The PDK used here is IHP SG13G2 with a modified .lib file: the timing, capacitance and power values were changed, while the .lef, .gds and wire RC files are unchanged. All results below are for the modified .lib, and differ from what the original PDK gives.

<file path="src/rtl/sample_iter_param.sv">
// Bounding-box sample iterator: latches one micropolygon with its box and walks
// every subsample position inside the box in raster order, one per handshake.
module sample_iter_param #(
    parameter int SIGFIG       = 24,
    parameter int RADIX        = 10,
    parameter int VERTS        = 3,
    parameter int AXIS         = 3,
    parameter int COLORS       = 3,
    parameter int MAX_SS_SHIFT = 3,
    parameter int SSW          = $clog2(MAX_SS_SHIFT + 1)
) (
    input  logic                           clk,
    input  logic                           rst,
    input  logic                           in_valid,
    output logic                           in_ready,
    input  logic [VERTS*AXIS*SIGFIG-1:0]   poly_in,
    input  logic [COLORS*SIGFIG-1:0]       color_in,
    input  logic [SIGFIG-1:0]              box_ll_x_in,
    input  logic [SIGFIG-1:0]              box_ll_y_in,
    input  logic [SIGFIG-1:0]              box_ur_x_in,
    input  logic [SIGFIG-1:0]              box_ur_y_in,
    input  logic [SSW-1:0]                 ss_shift_in,
    output logic                           out_valid,
    input  logic                           out_ready,
    output logic [SIGFIG-1:0]              sample_x_out,
    output logic [SIGFIG-1:0]              sample_y_out,
    output logic [VERTS*AXIS*SIGFIG-1:0]   poly_out,
    output logic [COLORS*SIGFIG-1:0]       color_out,
    output logic                           last_out
);
    localparam int PW = VERTS * AXIS * SIGFIG;
    localparam int CW = COLORS * SIGFIG;
    localparam logic [SIGFIG-1:0] ONE_PIX = SIGFIG'(1) << RADIX;

    typedef enum logic [0:0] {
        IDLE = 1'b0,
        ITER = 1'b1
    } state_t;

    // True when pos+step lands beyond ur; one extra bit keeps the sum from wrapping.
    function automatic logic beyond(input logic [SIGFIG-1:0] pos,
                                    input logic [SIGFIG-1:0] step,
                                    input logic [SIGFIG-1:0] ur);
        logic signed [SIGFIG:0] sum_v;
        sum_v = $signed({pos[SIGFIG-1], pos}) + $signed({1'b0, step});
        return sum_v > $signed({ur[SIGFIG-1], ur});
    endfunction

    state_t              state_r, state_n;
    logic                out_valid_r, out_valid_n;
    logic                last_r, last_n;
    logic [SIGFIG-1:0]   sample_x_r, sample_x_n, sample_y_r, sample_y_n;
    logic [SIGFIG-1:0]   ll_x_r, ll_x_n, ur_x_r, ur_x_n, ur_y_r, ur_y_n;
    logic [SIGFIG-1:0]   step_r, step_n;
    logic [PW-1:0]       poly_r, poly_n;
    logic [CW-1:0]       color_r, color_n;

    logic [SSW-1:0]      shift_s;
    logic [SIGFIG-1:0]   step_in_s, snap_x_s, snap_y_s;
    logic                degenerate_s, first_last_s, accept_s;
    logic                wrap_s, adv_last_s;
    logic [SIGFIG-1:0]   adv_x_s, adv_y_s;

    assign in_ready = (state_r == IDLE) && !rst;
    assign accept_s = in_valid && in_ready;

    // Clamp the requested subsample shift to the supported range.
    always_comb begin
        shift_s = ss_shift_in;
        if (int'(ss_shift_in) > MAX_SS_SHIFT) begin
            shift_s = SSW'(MAX_SS_SHIFT);
        end else begin
            shift_s = ss_shift_in;
        end
    end

    // Incoming box: step size, lower-left snapped down onto the step grid, and box classification.
    always_comb begin
        step_in_s    = ONE_PIX >> shift_s;
        snap_x_s     = box_ll_x_in & ~(step_in_s - SIGFIG'(1));
        snap_y_s     = box_ll_y_in & ~(step_in_s - SIGFIG'(1));
        degenerate_s = ($signed(box_ur_x_in) < $signed(snap_x_s)) ||
                       ($signed(box_ur_y_in) < $signed(snap_y_s));
        first_last_s = beyond(snap_x_s, step_in_s, box_ur_x_in) &&
                       beyond(snap_y_s, step_in_s, box_ur_y_in);
    end

    // Raster-order successor of the current sample and whether it is the final one.
    always_comb begin
        wrap_s     = beyond(sample_x_r, step_r, ur_x_r);
        adv_x_s    = wrap_s ? ll_x_r : sample_x_r + step_r;
        adv_y_s    = wrap_s ? sample_y_r + step_r : sample_y_r;
        adv_last_s = beyond(adv_x_s, step_r, ur_x_r) && beyond(adv_y_s, step_r, ur_y_r);
    end

    // Next-state and next-output logic.
    always_comb begin
        state_n     = state_r;
        out_valid_n = out_valid_r;
        last_n      = last_r;
        sample_x_n  = sample_x_r;
        sample_y_n  = sample_y_r;
        ll_x_n      = ll_x_r;
        ur_x_n      = ur_x_r;
        ur_y_n      = ur_y_r;
        step_n      = step_r;
        poly_n      = poly_r;
        color_n     = color_r;
        case (state_r)
            IDLE: begin
                if (accept_s && !degenerate_s) begin
                    state_n     = ITER;
                    out_valid_n = 1'b1;
                    last_n      = first_last_s;
                    sample_x_n  = snap_x_s;
                    sample_y_n  = snap_y_s;
                    ll_x_n      = snap_x_s;
                    ur_x_n      = box_ur_x_in;
                    ur_y_n      = box_ur_y_in;
                    step_n      = step_in_s;
                    poly_n      = poly_in;
                    color_n     = color_in;
                end else begin
                    state_n = IDLE;
                end
            end
            ITER: begin
                if (out_ready && last_r) begin
                    state_n     = IDLE;
                    out_valid_n = 1'b0;
                    last_n      = 1'b0;
                end else if (out_ready) begin
                    sample_x_n = adv_x_s;
                    sample_y_n = adv_y_s;
                    last_n     = adv_last_s;
                end else begin
                    state_n = ITER;
                end
            end
            default: begin
                state_n     = IDLE;
                out_valid_n = 1'b0;
                last_n      = 1'b0;
            end
        endcase
    end

    // State and datapath registers; reset discards any in-flight polygon.
    always_ff @(posedge clk) begin
        if (rst) begin
            state_r     <= IDLE;
            out_valid_r <= 1'b0;
            last_r      <= 1'b0;
            sample_x_r  <= '0;
            sample_y_r  <= '0;
            ll_x_r      <= '0;
            ur_x_r      <= '0;
            ur_y_r      <= '0;
            step_r      <= '0;
            poly_r      <= '0;
            color_r     <= '0;
        end else begin
            state_r     <= state_n;
            out_valid_r <= out_valid_n;
            last_r      <= last_n;
            sample_x_r  <= sample_x_n;
            sample_y_r  <= sample_y_n;
            ll_x_r      <= ll_x_n;
            ur_x_r      <= ur_x_n;
            ur_y_r      <= ur_y_n;
            step_r      <= step_n;
            poly_r      <= poly_n;
            color_r     <= color_n;
        end
    end

    assign out_valid    = out_valid_r;
    assign last_out     = last_r;
    assign sample_x_out = sample_x_r;
    assign sample_y_out = sample_y_r;
    assign poly_out     = poly_r;
    assign color_out    = color_r;

endmodule

</file>
<file path="config.mk">
export PLATFORM = ihp-sg13g2
export DESIGN_NAME = sample_iter_param
export DESIGN_NICKNAME = d
export VERILOG_FILES = /design/src/rtl/sample_iter_param.sv
export SDC_FILE = /design/constraint.sdc
export NUM_CORES = 1
export LEC_CHECK = 0
export BUFFER_PORTS_ARGS = -buffer_cell sg13g2_buf_2
export CORE_UTILIZATION = 49
export DETAILED_ROUTE_END_ITERATION = 16
export GPL_TIMING_DRIVEN = 0
export LIB_FILES = /design/modified/sg13g2_stdcell_typ_1p20V_25C.lib
export PLACE_DENSITY = 0.78
export SLEW_MARGIN = 20
export SYNTH_ARGS = -nofsm -noshare
export SYNTH_HDL_FRONTEND = slang
export SYNTH_SLANG_ARGS = --single-unit
</file>
<file path="constraint.sdc">
create_clock -name clk -period 2.6 [get_ports clk]
set_input_delay 0.52 -clock clk [delete_from_list [all_inputs] [get_ports clk]]
set_output_delay 0.52 -clock clk [all_outputs]
set_load 0.01 [all_outputs]
</file>
<file path="ihp-sg13g2_excerpts/config.mk">
# Excerpt of ihp-sg13g2/config.mk
# A value set with ?= is a default, which the design's own settings replace.
export DONT_USE_CELLS += \
sg13g2_lgcp_1 \
sg13g2_sighold \
sg13g2_slgcp_1 \
sg13g2_dfrbp_2
export CORE_MARGIN ?= 17.5
export PLACE_DENSITY ?= 0.65
export MIN_ROUTING_LAYER    ?= Metal2
export MAX_ROUTING_LAYER    ?= Metal5
</file>
<file path="ihp-sg13g2_excerpts/tech.lef">
# Excerpt of ihp-sg13g2/lef/sg13g2_tech.lef
LAYER Metal2
  TYPE ROUTING ;
  DIRECTION VERTICAL ;
  PITCH 0.48 ;
  WIDTH 0.20 ;
END Metal2
LAYER Metal3
  TYPE ROUTING ;
  DIRECTION HORIZONTAL ;
  PITCH 0.42 ;
  WIDTH 0.20 ;
END Metal3
LAYER Metal4
  TYPE ROUTING ;
  DIRECTION VERTICAL ;
  PITCH 0.48 ;
  WIDTH 0.20 ;
END Metal4
LAYER Metal5
  TYPE ROUTING ;
  DIRECTION HORIZONTAL ;
  PITCH 0.42 ;
  WIDTH 0.20 ;
END Metal5
# Excerpt of ihp-sg13g2/lef/sg13g2_stdcell.lef
SITE CoreSite
  CLASS CORE ;
  SIZE 0.48 BY 3.78 ;
END CoreSite
</file>
<file path="ihp-sg13g2_excerpts/setRC.tcl">
# Excerpt of ihp-sg13g2/setRC.tcl
# Resistance in kohm and capacitance in pF, per um of wire. Final timing uses extracted values instead.
set_layer_rc -layer Metal2 -resistance 2.53519E-03 -capacitance 1.69121E-04
set_layer_rc -layer Metal3 -resistance 1.54329E-03 -capacitance 1.82832E-04
set_layer_rc -layer Metal4 -resistance 6.31424E-04 -capacitance 1.66454E-04
set_layer_rc -layer Metal5 -resistance 6.84051E-04 -capacitance 8.57431E-05
set_wire_rc -signal -resistance 2.07259E-03 -capacitance 1.73072E-04
set_wire_rc -clock -resistance 2.48603E-03 -capacitance 1.44812E-04
</file>
<file path="ihp-sg13g2_excerpts/modified/cells.lib">
/* Modified .lib (not the original IHP SG13G2 values) */
/* Excerpt of the modified library that the flow read. Cells: for some kinds of gate, the type with
   the most instances after synthesis (run 1). Some cells of the worst setup path after synthesis
   (run 1) are included. Delay tables are given for some arcs of that path, cut to the rows and
   columns near its slews and loads. Where several tables fit an arc's edges, the slowest sets its
   delay; tables that set no delay on this path are left out. Further tables are examples, with
   their first few index points only. Other cells, attributes and tables are omitted. */
/* /design/modified/sg13g2_stdcell_typ_1p20V_25C.lib (modified) */
library (sg13g2_stdcell_typ_1p20V_25C) {
  delay_model : table_lookup;
  capacitive_load_unit (1,pf);
  leakage_power_unit : "1pW";
  time_unit : "1ns";
  voltage_unit : "1V";
  input_threshold_pct_fall : 50;
  input_threshold_pct_rise : 50;
  nom_voltage : 1.2;
  output_threshold_pct_fall : 50;
  output_threshold_pct_rise : 50;
  slew_lower_threshold_pct_fall : 20;
  slew_lower_threshold_pct_rise : 20;
  slew_upper_threshold_pct_fall : 80;
  slew_upper_threshold_pct_rise : 80;
  power_lut_template (POWER_7x7ds1) {
    variable_1 : input_transition_time;
    variable_2 : total_output_net_capacitance;
  }
  lu_table_template (TIMING_DELAY_7x7ds1) {
    variable_1 : input_net_transition;
    variable_2 : total_output_net_capacitance;
  }
  power_lut_template (passive_POWER_7x1ds1) {
    variable_1 : input_transition_time;
  }
  cell (sg13g2_a21oi_1) {
    area : 9.072;
    cell_leakage_power : 85.8578;
    pin (Y) {
      direction : "output";
      function : "!((A1*A2)+B1)";
      timing () {
        related_pin : "A2";
        timing_sense : negative_unate;
        timing_type : combinational;
        cell_fall (TIMING_DELAY_7x7ds1) {
          index_1 ("0.0186, 0.0966");
          index_2 ("0.001, 0.0234");
          values ( \
            "0.0349811, 0.110594", \
            "0.0580202, 0.140466" \
          );
        }
      }
      internal_power () {
        related_pin : "B1";
        rise_power (POWER_7x7ds1) {
          index_1 ("0.0186, 0.0966");
          index_2 ("0.001, 0.0234, 0.039");
          values ( \
            "0.00246935, 0.00296204, 0.00291659", \
            "0.0024039, 0.00268801, 0.0027409" \
          );
        }
      }
    }
    pin (A1) {
      direction : "input";
      capacitance : 0.00322489;
    }
    pin (A2) {
      direction : "input";
      capacitance : 0.00326295;
    }
    pin (B1) {
      direction : "input";
      capacitance : 0.00307977;
    }
  }
  cell (sg13g2_and2_1) {
    area : 9.072;
    cell_leakage_power : 152.747;
    pin (X) {
      direction : "output";
      function : "(A*B)";
    }
    pin (A) {
      direction : "input";
      capacitance : 0.00246628;
    }
    pin (B) {
      direction : "input";
      capacitance : 0.00246004;
    }
  }
  cell (sg13g2_and4_2) {
    area : 16.3296;
    pin (X) {
      direction : "output";
      function : "(A*B*C*D)";
      timing () {
        related_pin : "D";
        timing_sense : positive_unate;
        timing_type : combinational;
        cell_rise (TIMING_DELAY_7x7ds1) {
          index_1 ("0.0186, 0.0966");
          index_2 ("0.001, 0.0468");
          values ( \
            "0.107514, 0.170842", \
            "0.125824, 0.189391" \
          );
        }
      }
    }
    pin (A) {
      direction : "input";
      capacitance : 0.00230246;
    }
    pin (B) {
      direction : "input";
      capacitance : 0.0024178;
    }
    pin (C) {
      direction : "input";
      capacitance : 0.00241568;
    }
    pin (D) {
      direction : "input";
      capacitance : 0.00242219;
    }
  }
  cell (sg13g2_buf_1) {
    area : 7.2576;
    cell_leakage_power : 65.087;
    pin (X) {
      direction : "output";
      function : "A";
    }
    pin (A) {
      direction : "input";
      capacitance : 0.00215022;
    }
  }
  cell (sg13g2_buf_2) {
    area : 9.072;
    pin (X) {
      direction : "output";
      function : "A";
      timing () {
        related_pin : "A";
        timing_sense : positive_unate;
        timing_type : combinational;
        cell_fall (TIMING_DELAY_7x7ds1) {
          index_1 ("0.0186, 0.0966");
          index_2 ("0.001, 0.0468");
          values ( \
            "0.0549429, 0.110311", \
            "0.0875958, 0.144134" \
          );
        }
      }
    }
    pin (A) {
      direction : "input";
      capacitance : 0.0024883;
    }
  }
  cell (sg13g2_dfrbpq_1) {
    area : 48.9888;
    cell_leakage_power : 520.726;
    pin (Q) {
      direction : "output";
      function : "IQ";
      timing () {
        related_pin : "CLK";
        timing_sense : non_unate;
        timing_type : rising_edge;
        cell_rise (TIMING_DELAY_7x7ds1) {
          index_1 ("0.0186, 0.0966, 0.174");
          index_2 ("0.0234, 0.039");
          values ( \
            "0.1994, 0.238385", \
            "0.233732, 0.272821", \
            "0.256725, 0.295804" \
          );
        }
      }
    }
    pin (CLK) {
      direction : "input";
      capacitance : 0.00232653;
      internal_power () {
        rise_power (passive_POWER_7x1ds1) {
          index_1 ("0.0186, 0.0966, 0.174");
          values ( \
            "0.0109363, 0.0105539, 0.01058" \
          );
        }
      }
    }
    pin (D) {
      direction : "input";
      capacitance : 0.00119248;
    }
    pin (RESET_B) {
      direction : "input";
      capacitance : 0.00427279;
    }
    ff (IQ,IQN) {
      clear : "RESET_B'";
      clocked_on : "CLK";
      next_state : "D";
    }
  }
  cell (sg13g2_inv_1) {
    area : 5.4432;
    cell_leakage_power : 44.1022;
    pin (Y) {
      direction : "output";
      function : "!(A)";
      timing () {
        related_pin : "A";
        timing_sense : negative_unate;
        timing_type : combinational;
        cell_rise (TIMING_DELAY_7x7ds1) {
          index_1 ("0.0186, 0.0966, 0.174");
          index_2 ("0.001, 0.0234");
          values ( \
            "0.0125445, 0.0517871", \
            "0.0242984, 0.0777012", \
            "0.0301702, 0.0982283" \
          );
        }
      }
    }
    pin (A) {
      direction : "input";
      capacitance : 0.00235131;
    }
  }
  cell (sg13g2_mux2_1) {
    area : 18.144;
    cell_leakage_power : 283.29;
    pin (X) {
      direction : "output";
      function : "(!S*A0)+(S*A1)";
      timing () {
        related_pin : "S";
        timing_sense : positive_unate;
        timing_type : combinational;
        when : "(!A0 * A1)";
        cell_fall (TIMING_DELAY_7x7ds1) {
          index_1 ("0.0186, 0.0966");
          index_2 ("0.001, 0.0234");
          values ( \
            "0.0671032, 0.107944", \
            "0.0860064, 0.126988" \
          );
        }
      }
      timing () {
        related_pin : "S";
        timing_sense : negative_unate;
        timing_type : combinational;
        when : "(A0 * !A1)";
        cell_fall (TIMING_DELAY_7x7ds1) {
          index_1 ("0.0186, 0.0966, 0.174");
          index_2 ("0.001, 0.0234");
          values ( \
            "0.0859363, 0.126904", \
            "0.106635, 0.147558", \
            "0.119825, 0.160675" \
          );
        }
      }
    }
    pin (A0) {
      direction : "input";
      capacitance : 0.00328105;
    }
    pin (A1) {
      direction : "input";
      capacitance : 0.00340384;
    }
    pin (S) {
      direction : "input";
      capacitance : 0.00595937;
    }
  }
  cell (sg13g2_nand2_1) {
    area : 7.2576;
    cell_leakage_power : 88.5577;
    pin (Y) {
      direction : "output";
      function : "!(A*B)";
      timing () {
        related_pin : "A";
        timing_sense : negative_unate;
        timing_type : combinational;
        cell_rise (TIMING_DELAY_7x7ds1) {
          index_1 ("0.0186, 0.0966, 0.174");
          index_2 ("0.001, 0.0234, 0.039");
          values ( \
            "0.0134036, 0.0512476, 0.0767566", \
            "0.0257863, 0.0764127, 0.102832", \
            "0.0319658, 0.0963517, 0.125926" \
          );
        }
      }
      internal_power () {
        related_pin : "B";
        rise_power (POWER_7x7ds1) {
          index_1 ("0.0186, 0.0966");
          index_2 ("0.001, 0.0234, 0.039");
          values ( \
            "0.0022826, 0.00245524, 0.00242636", \
            "0.00210409, 0.00229595, 0.00230203" \
          );
        }
      }
    }
    pin (A) {
      direction : "input";
      capacitance : 0.00288593;
    }
    pin (B) {
      direction : "input";
      capacitance : 0.00297812;
    }
  }
  cell (sg13g2_nor2_1) {
    area : 7.2576;
    cell_leakage_power : 85.4112;
    pin (Y) {
      direction : "output";
      function : "!(A+B)";
      timing () {
        related_pin : "A";
        timing_sense : negative_unate;
        timing_type : combinational;
        cell_fall (TIMING_DELAY_7x7ds1) {
          index_1 ("0.0966, 0.174");
          index_2 ("0.001, 0.0234");
          values ( \
            "0.0365201, 0.0875054", \
            "0.0472242, 0.112638" \
          );
        }
      }
    }
    pin (A) {
      direction : "input";
      capacitance : 0.00294946;
    }
    pin (B) {
      direction : "input";
      capacitance : 0.00283149;
    }
  }
  cell (sg13g2_o21ai_1) {
    area : 9.072;
    cell_leakage_power : 94.98;
    pin (Y) {
      direction : "output";
      function : "!((A1+A2)*B1)";
      timing () {
        related_pin : "A1";
        timing_sense : negative_unate;
        timing_type : combinational;
        cell_fall (TIMING_DELAY_7x7ds1) {
          index_1 ("0.0186, 0.0966");
          index_2 ("0.001, 0.0234");
          values ( \
            "0.034757, 0.106038", \
            "0.0549092, 0.132416" \
          );
        }
      }
    }
    pin (A1) {
      direction : "input";
      capacitance : 0.00273096;
    }
    pin (A2) {
      direction : "input";
      capacitance : 0.00270589;
    }
    pin (B1) {
      direction : "input";
      capacitance : 0.0025998;
    }
  }
  cell (sg13g2_or2_1) {
    area : 9.072;
    cell_leakage_power : 106.852;
    pin (X) {
      direction : "output";
      function : "(A+B)";
    }
    pin (A) {
      direction : "input";
      capacitance : 0.00190094;
    }
    pin (B) {
      direction : "input";
      capacitance : 0.00176878;
    }
  }
  cell (sg13g2_or3_1) {
    area : 12.7008;
    pin (X) {
      direction : "output";
      function : "(A+B+C)";
      timing () {
        related_pin : "A";
        timing_sense : positive_unate;
        timing_type : combinational;
        cell_fall (TIMING_DELAY_7x7ds1) {
          index_1 ("0.0186, 0.0966, 0.174");
          index_2 ("0.001, 0.0234");
          values ( \
            "0.0691418, 0.108113", \
            "0.083186, 0.122237", \
            "0.09299, 0.132657" \
          );
        }
      }
    }
    pin (A) {
      direction : "input";
      capacitance : 0.00199756;
    }
    pin (B) {
      direction : "input";
      capacitance : 0.00194628;
    }
    pin (C) {
      direction : "input";
      capacitance : 0.00185037;
    }
  }
  cell (sg13g2_tiehi) {
    area : 7.2576;
    cell_leakage_power : 65.034;
    pin (L_HI) {
      direction : "output";
      function : "1";
    }
  }
  cell (sg13g2_xnor2_1) {
    area : 14.5152;
    cell_leakage_power : 132.442;
    pin (Y) {
      direction : "output";
      function : "!(A^B)";
      timing () {
        related_pin : "A";
        timing_sense : non_unate;
        timing_type : combinational;
        cell_rise (TIMING_DELAY_7x7ds1) {
          index_1 ("0.0186, 0.0966");
          index_2 ("0.001, 0.0234");
          values ( \
            "0.0288299, 0.0987999", \
            "0.043427, 0.115849" \
          );
        }
      }
    }
    pin (A) {
      direction : "input";
      capacitance : 0.00517205;
    }
    pin (B) {
      direction : "input";
      capacitance : 0.00468125;
    }
  }
}
</file>
# results with the modified .lib
### Cells and area after synthesis (run 1), for the excerpt's cell types

Cells by type
* nand2_1: number 831, area 6031.1 um^2
* a21oi_1: number 494, area 4481.6 um^2
* dfrbpq_1: number 401, area 19644.5 um^2
* buf_1: number 299, area 2170.0 um^2
* nor2_1: number 190, area 1378.9 um^2
* o21ai_1: number 160, area 1451.5 um^2
* inv_1: number 90, area 489.9 um^2
* xnor2_1: number 63, area 914.5 um^2
* and2_1: number 35, area 317.5 um^2
* mux2_1: number 28, area 508.0 um^2
* or2_1: number 24, area 217.7 um^2
* buf_2: number 15, area 136.1 um^2
* or3_1: number 9, area 114.3 um^2
* and4_2: number 1, area 16.3 um^2
* tiehi: number 1, area 7.3 um^2
* types not in the excerpt (24): number 463, area 5483.2 um^2
* all cells: number 3104, area 43362.5 um^2

### Slew, load and delay along the worst setup path after synthesis (run 1)

Ideal clock, no wire load.

* path kind: register to register
* clock arrival at the launching flip-flop: 0.0000 ns

Arc by arc
* dfrbpq_1: arc CLK->Q, transitions rise->rise, slew at the input 0.0000 ns, fanout 2, output load 0.0265 pF, cell delay 0.1989 ns, arrival at the output 0.1989 ns
* buf_16: arc A->X, transitions rise->rise, slew at the input 0.1039 ns, fanout 9, output load 0.0279 pF, cell delay 0.0912 ns, arrival at the output 0.2901 ns
* a22oi_1: arc A2->Y, transitions rise->fall, slew at the input 0.0224 ns, fanout 1, output load 0.0034 pF, cell delay 0.0480 ns, arrival at the output 0.3380 ns
* buf_4: arc A->X, transitions fall->fall, slew at the input 0.0383 ns, fanout 4, output load 0.0108 pF, cell delay 0.0708 ns, arrival at the output 0.4089 ns
* or3_1: arc A->X, transitions fall->fall, slew at the input 0.0218 ns, fanout 1, output load 0.0080 pF, cell delay 0.0819 ns, arrival at the output 0.4908 ns
* buf_8: arc A->X, transitions fall->fall, slew at the input 0.0256 ns, fanout 3, output load 0.0143 pF, cell delay 0.0640 ns, arrival at the output 0.5547 ns
* buf_8: arc A->X, transitions fall->fall, slew at the input 0.0191 ns, fanout 10, output load 0.0342 pF, cell delay 0.0675 ns, arrival at the output 0.6222 ns
* a21oi_1: arc A2->Y, transitions fall->rise, slew at the input 0.0255 ns, fanout 2, output load 0.0089 pF, cell delay 0.0834 ns, arrival at the output 0.7056 ns
* mux2_1: arc S->X, transitions rise->fall, slew at the input 0.0818 ns, fanout 1, output load 0.0032 pF, cell delay 0.1066 ns, arrival at the output 0.8122 ns
* a221oi_1: arc A2->Y, transitions fall->rise, slew at the input 0.0222 ns, fanout 1, output load 0.0025 pF, cell delay 0.1066 ns, arrival at the output 0.9188 ns
* and4_2: arc D->X, transitions rise->rise, slew at the input 0.0811 ns, fanout 1, output load 0.0025 pF, cell delay 0.1243 ns, arrival at the output 1.0431 ns
* buf_2: arc A->X, transitions rise->rise, slew at the input 0.0263 ns, fanout 3, output load 0.0093 pF, cell delay 0.0653 ns, arrival at the output 1.1084 ns
* (+8 left out)
* a22oi_1: arc B2->Y, transitions fall->rise, slew at the input 0.0313 ns, fanout 1, output load 0.0083 pF, cell delay 0.0774 ns, arrival at the output 1.8449 ns
* buf_8: arc A->X, transitions rise->rise, slew at the input 0.0871 ns, fanout 7, output load 0.0339 pF, cell delay 0.0919 ns, arrival at the output 1.9368 ns
* a21oi_1: arc A2->Y, transitions rise->fall, slew at the input 0.0299 ns, fanout 1, output load 0.0024 pF, cell delay 0.0433 ns, arrival at the output 1.9801 ns
* buf_2: arc A->X, transitions fall->fall, slew at the input 0.0312 ns, fanout 8, output load 0.0272 pF, cell delay 0.0920 ns, arrival at the output 2.0721 ns
* mux2_1: arc S->X, transitions fall->fall, slew at the input 0.0485 ns, fanout 1, output load 0.0028 pF, cell delay 0.0775 ns, arrival at the output 2.1496 ns
* a21o_1: arc B1->X, transitions fall->fall, slew at the input 0.0215 ns, fanout 2, output load 0.0056 pF, cell delay 0.0837 ns, arrival at the output 2.2334 ns
* a21o_1: arc B1->X, transitions fall->fall, slew at the input 0.0282 ns, fanout 2, output load 0.0060 pF, cell delay 0.0868 ns, arrival at the output 2.3202 ns
* a221oi_1: arc C1->Y, transitions fall->rise, slew at the input 0.0291 ns, fanout 2, output load 0.0058 pF, cell delay 0.0807 ns, arrival at the output 2.4009 ns
* nor2_1: arc A->Y, transitions rise->fall, slew at the input 0.1138 ns, fanout 1, output load 0.0032 pF, cell delay 0.0443 ns, arrival at the output 2.4451 ns
* a21oi_1: arc A2->Y, transitions fall->rise, slew at the input 0.0278 ns, fanout 1, output load 0.0028 pF, cell delay 0.0551 ns, arrival at the output 2.5003 ns
* o21ai_1: arc A1->Y, transitions rise->fall, slew at the input 0.0409 ns, fanout 1, output load 0.0030 pF, cell delay 0.0469 ns, arrival at the output 2.5472 ns
* a21o_1: arc A2->X, transitions fall->fall, slew at the input 0.0300 ns, fanout 1, output load 0.0012 pF, cell delay 0.0846 ns, arrival at the output 2.6317 ns

* arrival: 2.6317 ns
* required time: 2.4947 ns
* slack: -0.1370 ns

# results with the modified .lib
==> metrics.txt, run 1 <==
Routed Antenna Nets 0; area of the die between 100000 and 150000 um2; Pwr per Cell Area 312.0 nW/um2; share of cells above drive strength 1 0.2159; router iterations before antenna repair 7; GRT overflow 0; vias in the first global route about 26000; GRT Util Overall 0.1666; CTS sink count 401; Synth top area share 0.4530; Final Hold Fails 0; Reg2Reg Capture Point last_out; final WL 147.1 mm; TAP cells 0; Final nets 4860; Max VDD drop 0.01148 V; type of the worst setup path reg -> reg; crit end category flop; area delta synth->final 34.72%; Hold Path Class reg -> reg; Setup crit start sample_x_out[7]; Slew headroom 0.8442; htree depth 3; max-fanout violation count 0; Finished Core Util 0.6669; ranking of synthesized cells by area dfrbpq_1, nand2_1, a21oi_1, buf_1, o21ai_1; CP max-delay cell dfrbpq_2; # port buffers 658; Slew @ Worst Pin 0.3907 ns; final period utilization 1.169; FF-to-FF Start sample_x_out[7]; vias approximately 27000; Synth area leader dfrbpq_1; fin. max-slew vios 0; sequential area share after synthesis 0.4530; FMAX 329.1 MHz; Clock transition at path regs 0.02 ns; Placement Cell Area 53610 um2; non-filler cells, final 4476; Metal4 WL 12.02 mm; first-pass GRT wire length ~210 mm; Setup crit start kind flop; P_leak 2176 nW; Hold Crit Endpoint poly_out[90]; Hold Crit Start poly_out[90]; routed length on Metal3 approximately 66 mm; final setup margin -0.4385 ns; Req. time, crit path 2.75 ns; Site Rows 78; wire length on Metal2 68.35 mm; Die Y 332.5 um; failing checks negative setup slack; DIE WIDTH 332.5 um; min Tclk post-route 3.038 ns; Critical Path Fanout Max 8; crit-path max cell delay 0.18 ns; synth unique cells 39; CP arrival 3.19 ns; Yosys Warn Count 1; Final Instance Area 58420 um2; Core Area ~90000 um2; Yosys reg bits between 400 and 500; cell mode on critical path buf_8; Final Skew around 0.013 ns; Final Wtd Congestion ~0.67; largest net degree at the start of global routing 9; outcome finished with violations; worst hold path depth 2; CTS tree built; Iteration-0 DRC Markers between 2000 and 2500; initial antenna violation count 1; dominant synthesized flop cell dfrbpq_1; DP Cell Count 4342; IO Count 729; clock root buffer buf_16; routed len/inst 32.86 um; syn_area_per_cell 13.97 um2; Fill cells 4510; RSZ-0062 raised after global routing yes; Synth Instances 3104; DRC violation count after routing 0; Num CTS Buffers 60; Max Root-Sink Buffers 3; max_cap viols 0; Reg2Reg Setup Slack -0.44 ns; pre-CTS WS -1.471 ns; Starting Density 0.4950; Detail Placement HPWL 121.9 mm; R2R cell count 34; Syn Std Cell Area roughly 43000 um2; Clock Latency Late Sink between 0.2 and 0.3 ns; setup violators final 1; TNS Setup -0.4385 ns; via-per-instance ratio 6.025
-- layout by cell type, fill, tap and decap left out, types with 41 or more instances in the layout --
cell / n
nand2_1: 828
buf_2: 732
a21oi_1: 481
buf_1: 403
tiehi: 401
dfrbpq_1: 395
nor2_1: 184
o21ai_1: 160
inv_1: 90
buf_16: 77
buf_4: 67
xnor2_1: 63
nand3_1: 55
a221oi_1: 53
nor3_1: 50
a22oi_1: 45
nand2b_1: 43
buf_8: 41
-- per-layer routing --
layer,global-route usage,share of wire
Metal2,0.3920,0.46
Metal3,0.2712,0.45
Metal4,0.01605,0.082
Metal5,0,0.0023
-- cells in the mapped netlist, types with 2 or more instances --
master	n
nand2_1	831
a21oi_1	494
dfrbpq_1	401
buf_1	299
nor2_1	190
o21ai_1	160
inv_1	90
xnor2_1	63
nand3_1	55
nor3_1	54
a221oi_1	53
a22oi_1	45
nand2b_1	43
and2_1	35
a21o_1	34
mux2_1	28
nor2b_1	28
buf_4	24
or2_1	24
xor2_1	23
nand4_1	22
nor4_1	20
buf_8	16
buf_2	15
and3_1	13
nand3b_1	11
or3_1	9
and4_1	7
or4_1	4
a21oi_2	3
inv_2	2
-- registers in the layout, summed over array words and instances (netlist names), 4 cells and up --
register and count:
color_out 72, ll_x_r 17, poly_out 216, sample_x_out 24, sample_y_out 17, step_r 4
ur_x_r 24, ur_y_r 24
-- what timing repair did --
item | CTS | global route
pin swaps | 45 | 46
hold buffers | 0 | 0
setup buffers | 45 | 36
resized for setup | 173 | 120
setup endpoints to repair | 401 | 380
gates cloned | 0 | 0
-- layout make-up --
| type | count | area (um2) | share of cell area |
|---|---|---|---|
| Clock buffer | 67 | 3003 | 0.05140 |
| Buffer | 342 | 3328 | 0.05696 |
| Multi-Input combinational cell | 2254 | 20290 | 0.3474 |
| Antenna cell | 1 | 5.443 | 0.00009318 |
| Tie cell | 408 | 2961 | 0.05069 |
| Inverter | 92 | 504.4 | 0.008634 |
| Timing Repair Buffer | 911 | 8667 | 0.1484 |
| Sequential cell | 401 | 19660 | 0.3365 |
-- worst max-delay path: cells and delay by family (launching register included) --
family          cells  cell delay, ns
xor+xnor            1            0.06
buf+inv            12            0.96
compound gates     12            1.19
simple gates        9            0.55
flops               1            0.18
-- stage by stage --
stage	total power, W	hold slack [ns]
floorplan	0.01011	0.2280
global placement	0.01097	0.2335
detailed placement	0.01114	0.2359
CTS	0.01789	0.2408
global route	0.01863	0.2486
finish	0.01823	0.2382
-- kinds of logic after synthesis --
kind of cell    after synthesis  synth area share
simple gates               1349            0.2460
other cells                   2         0.0003347
xor+xnor                     86           0.02879
mux                          29           0.01218
flops                       401            0.4530
compound gates              790            0.1771
buf+inv                     447           0.08260
-- worst max-delay path by stage --
stage | endpoint | slack [ns] | cells past startpoint
2_1_floorplan | last_out | -0.06 | 30
3_3_place_gp | poly_out[36] | -0.75 | 25
3_5_place_dp | last_out | -1.47 | 34
4_1_cts | last_out | -0.35 | 33
5_1_grt | last_out | -0.57 | 31
6_report | last_out | -0.44 | 34
-- power by group --
group | internal, W | switching [W]
Combinational | 0.00157 | 0.00160
Sequential | 0.00856 | 0.0000773
Clock | 0.00462 | 0.00180
(Power assumes the default switching activity.)
==> run 2: changes to the inputs <==
--- a/config.mk
+++ b/config.mk
@@ -6,6 +6,7 @@
 export NUM_CORES = 1
 export LEC_CHECK = 0
 export BUFFER_PORTS_ARGS = -buffer_cell sg13g2_buf_2
+export CORE_MARGIN = 17
 export CORE_UTILIZATION = 49
 export DETAILED_ROUTE_END_ITERATION = 16
 export GPL_TIMING_DRIVEN = 0
==> constraint.sdc (replaced) <==
create_clock -name clk -period 2.6 [get_ports clk]
set_input_delay 0.52 -clock clk [delete_from_list [all_inputs] [get_ports clk]]
set_output_delay 0.52 -clock clk [all_outputs]
set_load 0.005 [all_outputs]
# results with the modified .lib
==> metrics.txt, run 2 (synthesized netlist as in run 1, its figures left out) <==
Die Y 331.5 um; CTS sink count 401; Final Wtd Congestion roughly 0.66; Clock Latency Late Sink 0.26 ns; CP arrival 3.14 ns; final setup margin -0.3915 ns; pre-CTS WS -1.559 ns; min Tclk post-route 2.991 ns; DRC violation count after routing 0; Detail Placement HPWL 122.4 mm; htree depth 3; FMAX approximately 330 MHz; first-pass GRT wire length 206.4 mm; Max VDD drop roughly 0.011 V; vias in the first global route 25806; Fill cells 4521; TAP cells 0; P_leak between 2000 and 2500 nW; Placement Cell Area 53610 um2; most common cell after layout, fill and taps aside nand2_1; Final nets 4845; Hold Path Class reg -> reg; Max Root-Sink Buffers 3; Req. time, crit path 2.75 ns; GRT Util Overall 0.1676; vias ~27000; crit end category flop; final WL 148.3 mm; Site Rows 78; share of cells above drive strength 1 0.2148; setup violators final 1; crit-path max cell delay roughly 0.20 ns; Routed Antenna Nets 0; worst path bufs/invs 8; outcome finished with violations; Final Skew between 0.01 and 0.015 ns; clock root buffer buf_16; Top delay family on crit path compound AO/OA/AOI/OAI gates; Clock transition at path regs around 0.020 ns; fin. max-slew vios 0; max_cap viols 0; # port buffers 658; Num CTS Buffers 60; Slew @ Worst Pin between 0.4 and 0.5 ns; RSZ-0062 raised after global routing yes; Setup crit start kind flop; TNS Setup -0.3915 ns; via-per-instance ratio 5.999; IO Count 729; DP Cell Count about 4300; max reg flops 216; most frequent cells in the layout nand2_1, buf_2, a21oi_1; non-filler cells, final 4461; max-fanout violation count 0; GRT overflow 0; Starting Density 0.4950; Pwr per Cell Area 311.2 nW/um2; final period utilization 1.151; area delta synth->final 34.33%; CTS tree built; CP max-delay cell dfrbpq_2; initial antenna violation count 1; Final Instance Area 58250 um2; Iteration-0 DRC Markers 2206; type of the worst setup path reg -> reg; hold slack final 0.2412 ns; router iterations before antenna repair 5; Slew headroom 0.8395; Final Hold Fails 0; hold_buf cts 0; routed len/inst 33.25 um; Critical Path Fanout Max 8; DIE WIDTH 331.5 um; area of the die ~110000 um2; Core Area 87600 um2; largest net degree at the start of global routing 9; failing checks negative setup slack
[run 2: worst register-to-register path: cells and delay by family (launching register included)]
| family | cells | stage delay, ns |
|---|---|---|
| muxes | 1 | 0.11 |
| and+or+nand+nor | 5 | 0.30 |
| AOI/OAI and AO/OA | 16 | 1.60 |
| DFF | 1 | 0.20 |
| buffers and inverters | 8 | 0.66 |
[run 2: final cells by class]
class	instances	area (um2)	area share
multi-input cells	2254	20290	0.3483
flip-flops and latches	401	19660	0.3375
repair buffers	904	8624	0.1480
plain buffers	334	3206	0.05504
clock buffers	67	3003	0.05155
tie cells	408	2961	0.05083
inverters	92	504.4	0.008659
diodes	1	5.443	0.00009344
[run 2: through the flow]
step	power, W	util
floorplan	0.01008	-
global placement	0.01095	0.5976
detailed placement	0.01112	0.6120
CTS	0.01771	0.6570
global route	0.01852	0.6650
finish	0.01813	0.6650
[run 2: metal layers]
metal	vias to the layer above	GRT usage	wire length (um)
Metal4	36	0.01658	12230
Metal1	12896	-	-
Metal2	12450	0.3906	68340
Metal5	-	0.001259	671
Metal3	1380	0.2749	67100
[run 2: timing repair]
item,in CTS,in global routing
hold endpoints to repair,0,0
pin swaps,40,53
endpoints found under the setup margin,401,396
setup buffers,46,28
resized for setup,176,115
[run 2: power by group]
part / switching [W] / internal (W)
registers: 0.0000791 / 0.00856
logic: 0.00156 / 0.00149
clock network: 0.00182 / 0.00462
[run 2: worst paths after layout]
check / endpoint / slack (ns) / start / depth (start not counted)
worst max-delay path: last_out / -0.39 / sample_x_out[8] / 30
worst min-delay path: poly_out[33] / 0.24 / poly_out[33] / 2
worst max register to register: last_out / -0.39 / sample_x_out[8] / 30
worst min register to register: poly_out[33] / 0.24 / poly_out[33] / 2
